===== src/rtl/intersection_sequencer_if.sv =====
// Signal bundle between the traffic-light FSM/sensor side and the timing sequencer.
// The FSM side drives phase and the raw sensor; the sequencer returns the decision inputs.
interface intersection_sequencer_if #(
    parameter int CNT_W = 8
);
    logic             SN;
    logic [2:0]       phase;
    logic             T;
    logic             L;
    logic             S;
    logic [CNT_W-1:0] count;
    logic             phase_err;

    modport master (
        output SN,
        output phase,
        input  T,
        input  L,
        input  S,
        input  count,
        input  phase_err
    );

    modport slave (
        input  SN,
        input  phase,
        output T,
        output L,
        output S,
        output count,
        output phase_err
    );
endinterface


===== src/rtl/intersection_sequencer.sv =====
// Per-phase timer, highway long-window timer and debounced farm sensor feeding
// the 5-phase traffic-light FSM (R, HG, HY, FG, FY).
module intersection_sequencer #(
    parameter int CNT_W       = 8,
    parameter int RED_CYC     = 4,
    parameter int YEL_CYC     = 3,
    parameter int FG_CYC      = 8,
    parameter int HG_TICK_CYC = 4,
    parameter int HG_LONG_CYC = 16,
    parameter int DEB_CYC     = 3
) (
    input  logic                   clk,
    input  logic                   reset,
    intersection_sequencer_if.slave bus
);
    localparam logic [2:0] PH_R  = 3'd0;
    localparam logic [2:0] PH_HG = 3'd1;
    localparam logic [2:0] PH_HY = 3'd2;
    localparam logic [2:0] PH_FG = 3'd3;
    localparam logic [2:0] PH_FY = 3'd4;
    localparam int DEB_W = (DEB_CYC > 1) ? $clog2(DEB_CYC) : 1;

    logic [2:0]       prev_phase_r;
    logic [CNT_W-1:0] count_r;
    logic [CNT_W-1:0] long_cnt_r;
    logic             phase_err_r;
    logic             sync1_r;
    logic             sync2_r;
    logic             s_r;
    logic [DEB_W-1:0] deb_cnt_r;

    logic [CNT_W-1:0] dur_s;
    logic [CNT_W-1:0] count_nxt_s;
    logic             illegal_s;
    logic             chg_s;
    logic             is_hg_s;

    assign chg_s   = (bus.phase != prev_phase_r);
    assign is_hg_s = (bus.phase == PH_HG);

    // Phase duration lookup; illegal codes fall back to the all-red time.
    always_comb begin
        dur_s     = CNT_W'(RED_CYC);
        illegal_s = 1'b0;
        case (bus.phase)
            PH_R:         dur_s = CNT_W'(RED_CYC);
            PH_HG:        dur_s = CNT_W'(HG_TICK_CYC);
            PH_HY, PH_FY: dur_s = CNT_W'(YEL_CYC);
            PH_FG:        dur_s = CNT_W'(FG_CYC);
            default: begin
                dur_s     = CNT_W'(RED_CYC);
                illegal_s = 1'b1;
            end
        endcase
    end

    // Down-counter next value: a phase change outranks the HG periodic reload.
    always_comb begin
        count_nxt_s = count_r;
        if (chg_s) begin
            count_nxt_s = dur_s - CNT_W'(1);
        end else if ((count_r == CNT_W'(0)) && is_hg_s) begin
            count_nxt_s = CNT_W'(HG_TICK_CYC - 1);
        end else if (count_r != CNT_W'(0)) begin
            count_nxt_s = count_r - CNT_W'(1);
        end else begin
            count_nxt_s = count_r;
        end
    end

    // Phase tracking, phase counter, long-window counter and sticky error flag.
    always_ff @(posedge clk or posedge reset) begin
        if (reset) begin
            prev_phase_r <= PH_R;
            count_r      <= CNT_W'(RED_CYC - 1);
            long_cnt_r   <= CNT_W'(0);
            phase_err_r  <= 1'b0;
        end else begin
            prev_phase_r <= bus.phase;
            count_r      <= count_nxt_s;
            phase_err_r  <= phase_err_r | illegal_s;
            if (chg_s || !is_hg_s) begin
                long_cnt_r <= CNT_W'(0);
            end else if (long_cnt_r != CNT_W'(HG_LONG_CYC)) begin
                long_cnt_r <= long_cnt_r + CNT_W'(1);
            end else begin
                long_cnt_r <= long_cnt_r;
            end
        end
    end

    // Two-flop synchroniser followed by a consecutive-cycle debouncer.
    always_ff @(posedge clk or posedge reset) begin
        if (reset) begin
            sync1_r   <= 1'b0;
            sync2_r   <= 1'b0;
            s_r       <= 1'b0;
            deb_cnt_r <= DEB_W'(0);
        end else begin
            sync1_r <= bus.SN;
            sync2_r <= sync1_r;
            if (sync2_r == s_r) begin
                deb_cnt_r <= DEB_W'(0);
            end else if (deb_cnt_r == DEB_W'(DEB_CYC - 1)) begin
                s_r       <= sync2_r;
                deb_cnt_r <= DEB_W'(0);
            end else begin
                deb_cnt_r <= deb_cnt_r + DEB_W'(1);
            end
        end
    end

    // T and L are masked in a change cycle so a stale count never leaks into the new phase.
    assign bus.T         = (count_r == CNT_W'(0)) && !chg_s;
    assign bus.L         = is_hg_s && !chg_s && (long_cnt_r == CNT_W'(HG_LONG_CYC));
    assign bus.S         = s_r;
    assign bus.count     = count_r;
    assign bus.phase_err = phase_err_r;
endmodule


===== src/flat_wrapper.sv =====
// flat-port wrapper written by rule: the top's interface ports become plain ports
module intersection_sequencer_flat 
#(
    parameter int CNT_W       = 8,
    parameter int RED_CYC     = 4,
    parameter int YEL_CYC     = 3,
    parameter int FG_CYC      = 8,
    parameter int HG_TICK_CYC = 4,
    parameter int HG_LONG_CYC = 16,
    parameter int DEB_CYC     = 3
)
  (clk, reset, bus_SN, bus_phase, bus_T, bus_L, bus_S, bus_count, bus_phase_err);
  intersection_sequencer_if #(.CNT_W(CNT_W)) bus_i ();
  input  logic clk;
  input  logic reset;
  input wire logic [$bits(bus_i.SN)-1:0] bus_SN;
  input wire logic [$bits(bus_i.phase)-1:0] bus_phase;
  output wire logic [$bits(bus_i.T)-1:0] bus_T;
  output wire logic [$bits(bus_i.L)-1:0] bus_L;
  output wire logic [$bits(bus_i.S)-1:0] bus_S;
  output wire logic [$bits(bus_i.count)-1:0] bus_count;
  output wire logic [$bits(bus_i.phase_err)-1:0] bus_phase_err;
  assign bus_i.SN = bus_SN;
  assign bus_i.phase = bus_phase;
  assign bus_T = bus_i.T;
  assign bus_L = bus_i.L;
  assign bus_S = bus_i.S;
  assign bus_count = bus_i.count;
  assign bus_phase_err = bus_i.phase_err;
  intersection_sequencer #(.CNT_W(CNT_W), .RED_CYC(RED_CYC), .YEL_CYC(YEL_CYC), .FG_CYC(FG_CYC), .HG_TICK_CYC(HG_TICK_CYC), .HG_LONG_CYC(HG_LONG_CYC), .DEB_CYC(DEB_CYC)) u_core (.clk(clk), .reset(reset), .bus(bus_i));
endmodule

===== config.mk =====
export PLATFORM = asap7
export DESIGN_NAME = intersection_sequencer_flat
export DESIGN_NICKNAME = d
export VERILOG_FILES = /design/src/rtl/intersection_sequencer_if.sv /design/src/rtl/intersection_sequencer.sv /design/src/flat_wrapper.sv
export SDC_FILE = /design/constraint.sdc
export NUM_CORES = 1
export LEC_CHECK = 0
export ABC_AREA = 1
export BUFFER_PORTS_ARGS = -buffer_cell BUFx2_ASAP7_75t_R
export CAP_MARGIN = 20
export CORE_UTILIZATION = 40
export CORNER = WC
export CTS_BUF_LIST = BUFx4_ASAP7_75t_R
export CTS_CLUSTER_SIZE = 14
export DETAILED_ROUTE_END_ITERATION = 7
export HOLD_SLACK_MARGIN = 12.0
export PLACE_DENSITY = 0.68
export RECOVER_POWER = 50
export SYNTH_ARGS = -nofsm -noshare
export SYNTH_HDL_FRONTEND = slang
export SYNTH_SLANG_ARGS = --single-unit
export TNS_END_PERCENT = 20

===== constraint.sdc =====
# times in ps, capacitances in fF
create_clock -name clk -period 370 [get_ports clk]
set_clock_uncertainty 20 [all_clocks]
set_input_delay 18.5 -clock clk [delete_from_list [all_inputs] [get_ports clk]]
set_output_delay 18.5 -clock clk [all_outputs]
set_load 1 [all_outputs]

==> reports/results.txt, run 1 <==
Flop2flop setup slack - 6 ps
Total Wirelength - 334 um
Max-cap viol count - 0
Post-synth top cells - INVx1, DFFASRHQNx1, NAND2x1, NOR2x1, XOR2x2
Worst Reg2Reg Path Length in Cells - 8
First-pass GRT wire length - 607 um
Largest net degree at the start of global routing - 14
Routed len/inst - 1.17 um
GPL Wtd Cong - 0.486
Final Cell Area - 28.8 um2
Setup_tns - -52.4 ps
R2R Path End - u_core.bus.count[6]$_DFFE_PP0P_
Share of cells above drive strength 1 - 43.2%
Synth cell types - 27
Sink Count - 25
Critical path fanouts, max - 4
Ys Warns - 1
Clock Path Buffers - 2
Area grow syn2layout - 36.4%
1st-iter DRT viols - 15
#FFs+latches synth - 25
Gate Count Post-Synth - 142
DP HPWL - 258 um
Vias per cell - 4.85
# IOs - 18
Required time of the critical path - 332 ps
Syn_area_per_cell - 0.149 um2
Synth top area cells - DFFASRHQNx1, NAND2x1, XOR2x2, INVx1, NOR2x1
Number of remaining DRC errors - 0
Ys async rst share - 100%
CP arrival - 358 ps
Core Area - 50.8 um2
PwrDens - 4120 nW/um2
Critical path class - reg -> out
Outcome - finished with violations
Clk slew on worst S/H paths - 40 ps
Final setup violation count - 2
VDD IR-drop max - 1.42 mV
Die Height - 9.26 um
Largest area contributor in the netlist - DFFASRHQNx1
RR Startpoint - u_core.bus.count[3]$_DFFE_PP0P_
CP startpoint - u_core.prev_phase_r[0]$_DFF_PP0_
Primary FF master, synth - DFFASRHQNx1
Startpoint Class - flop
CP endpoint - bus_T
Skew-Pair Late Insertion Delay - 77 ps
Crit. End Element - primary output
Final Max Tran Viols - 0
Synth top area share - 44.9%
Total CTS buffers - 3
Die width - 9.26 um
Pre-CTS setup slack - 11.6 ps
Grt ovf - 0
Period utilization - 107%
Leakage - 300 nW
Cell Area, Synth - 21.1 um2
Vias in the first global route - 1405
Starting Density - 41.6%
F_max - 2520 MHz
Post-route ant nets - 0
Worst-Margin Slew - 87.6 ps
Slew HR - 72.6%
Unrepaired setup endpoints after global routing - yes
First-pass detailed-route iteration total - 2
CTS root buffer - BUFx4
Row cnt - 26
Register area share after synthesis - 44.9%
Total GRT Usage - 5.37%
ANT cells - 0
CTS tree - done
Crit path time final - 397 ps
Most numerous cell in the Yosys netlist - INVx1
HP Class - in -> async
Die area - 85.8 um2
Port Buf Inserts - 17
Failing checks - negative setup slack
Vias - 1386
Hold Violations, Final - 0
Nets@finish - 241
Worst setup margin - -27.0 ps
Post-placement cell area - 26.2 um2
H-tree lvl count - 1
[through the flow]
step                total power, W  instances  hold slack, ps  util [%]
detailed placement       0.0000829        252            6.64      51.5
global placement         0.0000827        252            6.57      51.5
finish                    0.000119        286            14.0      56.7
CTS                       0.000119        282            12.5      56.1
global route              0.000124        286            13.2      56.7
floorplan                0.0000759        166           -20.4         -
[state kept, by name (all words and copies together), names as in the netlist]
register / cells
u_core.bus.phase_err: 1
u_core.deb_cnt_r: 2
u_core.prev_phase_r: 3
u_core.long_cnt_r: 8
u_core.sync2_r: 1
u_core.bus.count: 8
u_core.sync1_r: 1
u_core.bus.S: 1
[layout by cell type (no fill, tap or decap), types with 4 or more instances in the layout]
| cell type | count |
|---|---|
| AO21x1 | 4 |
| NOR2x2 | 4 |
| DFFASRHQNx1 | 25 |
| AND3x2 | 4 |
| INVx1 | 27 |
| BUFx2 | 61 |
| NAND2x1 | 19 |
| NOR2x1 | 10 |
| OR3x1 | 4 |
| TIEHIx1 | 25 |
| AOI21x1 | 4 |
| BUFx4 | 4 |
| XOR2x2 | 10 |
[kinds of logic after synthesis]
kind of cell,after synthesis,share of synthesized area (%)
AO/OA/AOI/OAI,13,6.70
other,1,0.207
flip-flops,25,44.9
XOR/XNOR,13,9.88
AND/OR/NAND/NOR,60,31.8
buffers and inverters,30,6.56
[worst max-delay path: stages (launching register included)]
cell	delay, ps
DFFASRHQNx1	103
XOR2x2	55
NAND3x2	35
BUFx3	40
NOR2x1	17
BUFx2	31
[how the worst min path moves through the flow]
stage / endpoint / cells past startpoint
after global routing: u_core.prev_phase_r[2]$_DFF_PP0_ / 4
final: u_core.bus.count[0]$_DFFE_PP1P_ / 5
after CTS: u_core.prev_phase_r[1]$_DFF_PP0_ / 4
after detailed placement: u_core.sync1_r$_DFF_PP0_ / 1
after global placement: u_core.sync1_r$_DFF_PP0_ / 1
after floorplan: u_core.prev_phase_r[0]$_DFF_PP0_ / 0
[routing by layer]
metal,global-route usage (%),vias up,routed length (um)
M1,-,589,-
M2,11.6,739,127
M3,11.4,44,178
M4,1.51,14,21
M5,1.43,0,7
M6,0,0,0
M7,0,-,0
[layout make-up]
type                            count  area (um2)
Clock buffer                        4       0.408
Fill cell                         264        22.0
Inverter                           30        1.39
Multi-Input combinational cell     86        10.2
Sequential cell                    25        9.48
Tap cell                           52        1.52
Tie cell                           25        1.09
Timing Repair Buffer               64        4.71
[repair_timing]
| item | in CTS | in global routing |
|---|---|---|
| hold buffers | 18 | 0 |
| gates resized for setup | 3 | 0 |
| setup buffers | 8 | 4 |
| pin swaps | 9 | 6 |
| hold endpoints to repair | 14 | 0 |
| endpoints found under the setup margin | 2 | 6 |
[power by group]
group | switching, W | internal, W
logic | 0.0000163 | 0.0000164
clock network | 0.0000179 | 0.0000152
registers | 0.00000390 | 0.0000485
Power figures use the tool's default switching activity.
==> run 2, diff against run 1 <==
--- a/config.mk
+++ b/config.mk
@@ -8,13 +8,13 @@
 export ABC_AREA = 1
 export BUFFER_PORTS_ARGS = -buffer_cell BUFx2_ASAP7_75t_R
 export CAP_MARGIN = 20
-export CORE_UTILIZATION = 40
+export CORE_UTILIZATION = 54
 export CORNER = WC
 export CTS_BUF_LIST = BUFx4_ASAP7_75t_R
 export CTS_CLUSTER_SIZE = 14
 export DETAILED_ROUTE_END_ITERATION = 7
 export HOLD_SLACK_MARGIN = 12.0
-export PLACE_DENSITY = 0.68
+export PLACE_DENSITY = 0.85
 export RECOVER_POWER = 50
 export SYNTH_ARGS = -nofsm -noshare
 export SYNTH_HDL_FRONTEND = slang
==> reports/results.txt, run 2 (same netlist as run 1, synthesis figures left out) <==
Period utilization - 107% (about the same)
Largest net degree at the start of global routing - 15 (was 14)
First-pass GRT wire length - 630 um (was 607 um)
Startpoint Class - flop (unchanged)
Vias in the first global route - 1454 (was 1405)
Port Buf Inserts - 17 (unchanged)
Number of remaining DRC errors - 0 (unchanged)
Critical path fanouts, max - 2 (was 4)
Commonest non-fill, non-tap cell in the layout - BUFx2 (unchanged)
Vias per cell - 5.29 (was 4.85)
Final Max Tran Viols - 0 (unchanged)
Clock Path Buffers - 2 (unchanged)
CP arrival - 356 ps (was 358 ps)
First-pass detailed-route iteration total - 3 (was 2)
CTS root buffer - BUFx4 (unchanged)
Grt ovf - 0 (unchanged)
Net Sw Power - 0.0000402 W (was 0.0000381 W)
Row cnt - 22 (was 26)
Die width - 8.25 um (was 9.26 um)
Buf+Inv Stages, Crit Path - 2 (unchanged)
Area grow syn2layout - 34.5% (was 36.4%)
Crit. End Element - primary output (unchanged)
Die area - 68.1 um2 (was 85.8 um2)
Slew HR - 71.2% (was 72.6%)
Most frequent cells in the layout - BUFx2, INVx1, DFFASRHQNx1, TIEHIx1, NAND2x1 (unchanged)
1st-iter DRT viols - 32 (was 15)
Vias - 1444 (was 1386)
F_max - 2540 MHz (was 2520 MHz)
Leakage - 300 nW (about the same)
Worst setup margin - -24.3 ps (was -27.0 ps)
Util after Layout - 77.0% (was 56.7%)
HP Class - in -> reg (was in -> async)
Routed len/inst - 1.32 um (was 1.17 um)
PwrDens - 4140 nW/um2 (was 4120 nW/um2)
Worst-Margin Slew - 92.2 ps (was 87.6 ps)
Share of cells above drive strength 1 - 42.4% (was 43.2%)
Critical-path top delay cell - DFFASRHQNx1 (unchanged)
Part of the power in registers - 45.0% (was 44.3%)
Hold Violations, Final - 0 (unchanged)
Crit path time final - 394 ps (was 397 ps)
CTS tree - done (unchanged)
Critical path class - reg -> out (unchanged)
VDD IR-drop max - 1.81 mV (was 1.42 mV)
Nets@finish - 236 (was 241)
GPL Wtd Cong - 0.533 (was 0.486)
Die Height - 8.25 um (was 9.26 um)
Final Cell Area - 28.4 um2 (was 28.8 um2)
Required time of the critical path - 332 ps (about the same)
Crit-path max cell delay - 105 ps (was 103 ps)
DP HPWL - 261 um (was 258 um)
Total GRT Usage - 7.31% (was 5.37%)
Comb pwr share - 28.4% (was 27.7%)
Failing checks - negative setup slack (unchanged)
ANT cells - 0 (unchanged)
H-tree lvl count - 1 (unchanged)
Post-placement cell area - 25.7 um2 (was 26.2 um2)
Total CTS buffers - 3 (unchanged)
Switching Share - 34.2% (was 32.2%)
Cell internal pwr - 0.0000769 W (was 0.0000801 W)
Starting Density - 57.2% (was 41.6%)
Critical Path, Cell by Cell - XOR2x2 > NAND3x2 > NOR2x2 > INVx4 > NOR2x2 > BUFx3 (was XOR2x2 > NAND3x2 > BUFx3 > NOR2x1 > BUFx2)
Clk slew on worst S/H paths - 40 ps (about the same)
Max-cap viol count - 0 (unchanged)
Sink Count - 25 (unchanged)
# IOs - 18 (unchanged)
Outcome - finished with violations (unchanged)
Core Area - 36.9 um2 (was 50.8 um2)
Post-route ant nets - 0 (unchanged)
Total Wirelength - 359 um (was 334 um)
Unrepaired setup endpoints after global routing - yes (unchanged)
Skew-Pair Late Insertion Delay - 78 ps (was 77 ps)
CP delay by family, top - flip-flops (unchanged)
CP most frequent cell - NOR2x2
Clk pwr share - 26.6% (was 28.0%)
Final setup violation count - 2 (unchanged)
==> run 2: cell types whose count changed in the layout (fill, tap and decap cells not counted) <==
cell	change
BUFx2	-8
BUFx6f	+2
INVx2	+2
INVx1	-1
BUFx4	-1
BUFx3	-1
BUFx4f	+2
==> run 2: path summary, 6_finish.rpt <==
check | start | to | slack [ps] | cells past startpoint
setup reg to reg | u_core.bus.count[1]$_DFFE_PP1P_ | u_core.bus.count[6]$_DFFE_PP0P_ | 4 | 8
max in group asynchronous | reset | u_core.prev_phase_r[2]$_DFF_PP0_ | 202 | 7
hold reg to reg | u_core.sync1_r$_DFF_PP0_ | u_core.sync2_r$_DFF_PP0_ | 49 | 1
min in group asynchronous | reset | u_core.bus.count[1]$_DFFE_PP1P_ | 36 | 6
hold / removal | bus_phase[2] | u_core.prev_phase_r[2]$_DFF_PP0_ | 15 | 4
setup / recovery | u_core.prev_phase_r[1]$_DFF_PP0_ | bus_L | -24 | 6
==> run 2: worst register-to-register path, stage delays in order, from the launching register on <==
cell	delay, ps
DFFASRHQNx1	111
NAND2x2	39
NOR2x2	30
NAND2x2	26
BUFx6f	33
NOR2x1	17
NOR2x1	28
NAND2x1	20
NOR2x1	17
==> run 2: per-stage QoR <==
| step | worst slack, ps | total power (W) | instances | TNS [ps] | hold slack (ps) |
|---|---|---|---|---|---|
| finish | -24.3 | 0.000117 | 273 | -36.6 | 15.4 |
| global route | -35.7 | 0.000122 | 273 | -94.6 | 13.9 |
| CTS | -21.9 | 0.000117 | 272 | -31.3 | 13.2 |
| detailed placement | 16.3 | 0.0000834 | 241 | 0 | 5.42 |
| global placement | 21.8 | 0.0000821 | 241 | 0 | 5.52 |
| floorplan | 3.22 | 0.0000759 | 166 | 0 | -20.4 |
==> run 2: area by class of cell <==
type	count	area (um2)
tie	25	1.09
clock inverter	1	0.0583
clock buffer	3	0.306
tap	44	1.28
sequential	25	9.48
inverter	30	1.40
multi-input combinational	86	10.2
timing repair buffer	59	4.56
fill	171	8.50
==> run 2: repair_timing <==
action | CTS | global route
resized for setup | 8 | 4
hold buffers | 19 | 0
pin swaps | 10 | 4
cloned | 0 | 0
setup buffers | 8 | 1
hold endpoints to repair | 14 | 0
endpoints found under the setup margin | 2 | 7
==> run 2: power by group through the flow <==
stage | sequential, W | clock [W] | combinational [W]
2_1_floorplan | 0.0000541 | 0 | 0.0000218
3_3_place_gp | 0.0000537 | 0 | 0.0000283
3_5_place_dp | 0.0000542 | 0 | 0.0000293
4_1_cts | 0.0000527 | 0.0000314 | 0.0000331
5_1_grt | 0.0000531 | 0.0000335 | 0.0000351
6_report | 0.0000528 | 0.0000313 | 0.0000333
==> run 2: routing by layer <==
metal / wire length (um) / global-route usage (%)
M2: 121 / 14.4
M3: 202 / 16.7
M4: 22 / 1.66
M5: 12 / 2.64
M6: 0 / 0
M7: 0 / 0
==> run 3, diff against run 2 <==
--- a/config.mk
+++ b/config.mk
@@ -14,8 +14,9 @@
 export CTS_CLUSTER_SIZE = 14
 export DETAILED_ROUTE_END_ITERATION = 7
 export HOLD_SLACK_MARGIN = 12.0
-export PLACE_DENSITY = 0.85
+export PLACE_DENSITY = 0.79
 export RECOVER_POWER = 50
+export SETUP_SLACK_MARGIN = 40.0
 export SYNTH_ARGS = -nofsm -noshare
 export SYNTH_HDL_FRONTEND = slang
 export SYNTH_SLANG_ARGS = --single-unit
==> reports/results.txt, run 3 (same netlist as run 1, synthesis figures left out) <==
1st-iter DRT viols - 14 (was 32)
Grt ovf - 0 (unchanged)
Total Wirelength - 376 um (was 359 um)
CP startpoint - u_core.prev_phase_r[1]$_DFF_PP0_ (unchanged)
Die Height - 8.25 um (unchanged)
Post-route ant nets - 0 (unchanged)
Unrepaired setup endpoints after global routing - yes (unchanged)
Row cnt - 22 (unchanged)
Outcome - finished with violations (unchanged)
Required time of the critical path - 332 ps (about the same)
Fill count - 181 (was 171)
Worst-Margin Slew - 93.0 ps (was 92.2 ps)
Setup_tns - -41.6 ps (was -36.6 ps)
F_max - 2530 MHz (was 2540 MHz)
Clock Path Buffers - 2 (unchanged)
Most frequent cells in the layout - BUFx2, INVx1, DFFASRHQNx1, TIEHIx1, NAND2x1 (unchanged)
Levels on crit path - 6 (unchanged)
CP arrival - 358 ps (was 356 ps)
Crit. End Element - primary output (unchanged)
Max-cap viol count - 0 (unchanged)
Vias - 1441 (was 1444)
Net Sw Power - 0.0000406 W (was 0.0000402 W)
Critical Path, Cell by Cell - XOR2x2 > NAND3x2 > NOR2x2 > INVx4 > NOR2x2 > BUFx3 (unchanged)
Slew HR - 70.9% (was 71.2%)
Total CTS buffers - 3 (unchanged)
PwrDens - 4230 nW/um2 (was 4140 nW/um2)
DP HPWL - 263 um (was 261 um)
Worst setup margin - -26.0 ps (was -24.3 ps)
Failing checks - negative setup slack (unchanged)
Critical path fanouts, max - 2 (unchanged)
Vias per cell - 5.30 (was 5.29)
Final total power - 0.000122 W (was 0.000117 W)
ANT cells - 0 (unchanged)
Crit path time final - 396 ps (was 394 ps)
Period utilization - 107% (about the same)
CP most frequent cell - NOR2x2 (unchanged)
Critical path class - reg -> out (unchanged)
Core Area - 36.9 um2 (unchanged)
Comb pwr share - 29.0% (was 28.4%)
Switching Share - 33.3% (was 34.2%)
# IOs - 18 (unchanged)
Commonest non-fill, non-tap cell in the layout - BUFx2 (unchanged)
Leakage - 308 nW (was 300 nW)
Worst Reg2Reg Path Length in Cells - 7 (was 8)
Nets@finish - 235 (was 236)
Critical-path top delay cell - DFFASRHQNx1 (unchanged)
Largest net degree at the start of global routing - 14 (was 15)
HP Class - in -> async (was in -> reg)
VDD IR-drop max - 1.78 mV (was 1.81 mV)
First-pass detailed-route iteration total - 2 (was 3)
Part of the power in registers - 43.4% (was 45.0%)
Vias in the first global route - 1435 (was 1454)
CP endpoint - bus_L (unchanged)
Starting Density - 57.2% (unchanged)
CTS tree - done (unchanged)
Final Max Tran Viols - 0 (unchanged)
Crit-path max cell delay - 107 ps (was 105 ps)
Skew-Pair Late Insertion Delay - 77 ps (was 78 ps)
Buf+Inv Stages, Crit Path - 2 (unchanged)
Port Buf Inserts - 17 (unchanged)
Flop2flop setup slack - 4 ps (about the same)
Cell internal pwr - 0.0000808 W (was 0.0000769 W)
H-tree lvl count - 1 (unchanged)
Sink Count - 25 (unchanged)
Die area - 68.1 um2 (unchanged)
Share of cells above drive strength 1 - 44.3% (was 42.4%)
First-pass GRT wire length - 621 um (was 630 um)
Hold Violations, Final - 0 (unchanged)
GPL Wtd Cong - 0.469 (was 0.533)
Routed len/inst - 1.38 um (was 1.32 um)
Final setup violation count - 2 (unchanged)
Startpoint Class - flop (unchanged)
Total GRT Usage - 7.16% (was 7.31%)
RR Startpoint - u_core.prev_phase_r[1]$_DFF_PP0_ (was u_core.bus.count[1]$_DFFE_PP1P_)
Number of remaining DRC errors - 0 (unchanged)
CTS root buffer - BUFx4 (unchanged)
Die width - 8.25 um (unchanged)
Area grow syn2layout - 36.4% (was 34.5%)
Clk slew on worst S/H paths - 40 ps (about the same)
CP delay by family, top - flip-flops (unchanged)
Clk pwr share - 27.6% (was 26.6%)
R2R Path End - u_core.bus.count[4]$_DFFE_PP0P_ (was u_core.bus.count[6]$_DFFE_PP0P_)
==> run 3: changes by cell type in the layout (fill, tap and decap cells not counted), sizes merged <==
cell  delta
INV      -1
==> run 3: worst min-delay path by stage <==
stage	start	end	slack, ps	cells past startpoint
2_1_floorplan	bus_phase[0]	u_core.prev_phase_r[0]$_DFF_PP0_	-20	0
3_3_place_gp	bus_SN	u_core.sync1_r$_DFF_PP0_	5	1
3_5_place_dp	bus_SN	u_core.sync1_r$_DFF_PP0_	6	1
4_1_cts	reset	u_core.bus.count[0]$_DFFE_PP1P_	13	5
5_1_grt	reset	u_core.bus.count[0]$_DFFE_PP1P_	12	5
6_report	reset	u_core.bus.count[1]$_DFFE_PP1P_	10	5
==> run 3: repair_timing <==
| item | in CTS | in global routing |
|---|---|---|
| hold endpoints to repair | 14 | 0 |
| endpoints found under the setup margin | 14 | 18 |
| resized for setup | 11 | 6 |
| setup buffers | 10 | 1 |
| pin swaps | 16 | 4 |
| hold buffers | 17 | 0 |
==> run 3: routing by layer <==
layer	track usage, %	part of all wire, %	up-vias	wire [um]
M6	0	0	0	0
M5	1.68	2.7	0	10
M3	16.5	56	71	209
M2	14.2	32	784	121
M7	0	0	-	0
M4	2.09	8.8	10	33
M1	-	-	576	-
==> run 3: power by group through the flow <==
stage	Combinational, W	Clock, W	Sequential [W]
floorplan	0.0000218	0	0.0000541
global placement	0.0000283	0	0.0000538
detailed placement	0.0000293	0	0.0000542
CTS	0.0000338	0.0000335	0.0000527
global route	0.0000369	0.0000352	0.0000530
finish	0.0000353	0.0000336	0.0000528
==> run 3: stage by stage <==
stage	std cells	hold WS, ps	utilization (%)	setup slack (ps)	area (um2)
after floorplan	166	-20.4	-	6.03	22.2
after global placement	240	5.28	69.5	16.3	25.6
after detailed placement	240	5.82	69.5	7.21	25.6
after CTS	271	12.7	77.1	-20.4	28.4
after global routing	272	12.0	78.1	-37.1	28.8
final	272	9.60	78.1	-26.0	28.8
==> run 3: cell type report <==
| type | count | area [um2] | area share [%] |
|---|---|---|---|
| Multi-Input combinational cell | 86 | 10.5 | 36.5 |
| Tap cell | 44 | 1.28 | 4.46 |
| Clock buffer | 4 | 0.408 | 1.42 |
| Inverter | 30 | 1.41 | 4.91 |
| Timing Repair Buffer | 58 | 4.61 | 16.0 |
| Tie cell | 25 | 1.09 | 3.80 |
| Sequential cell | 25 | 9.48 | 32.9 |
==> run 3: worst reg2reg max path, stage by stage (launching register included) <==
cell and delay [ps]:
DFFASRHQNx1 107, XOR2x2 69, NAND3x2 22, BUFx6f 33, BUFx12f 29, NOR2x1 26, NAND2x1 20, NOR2x1 17
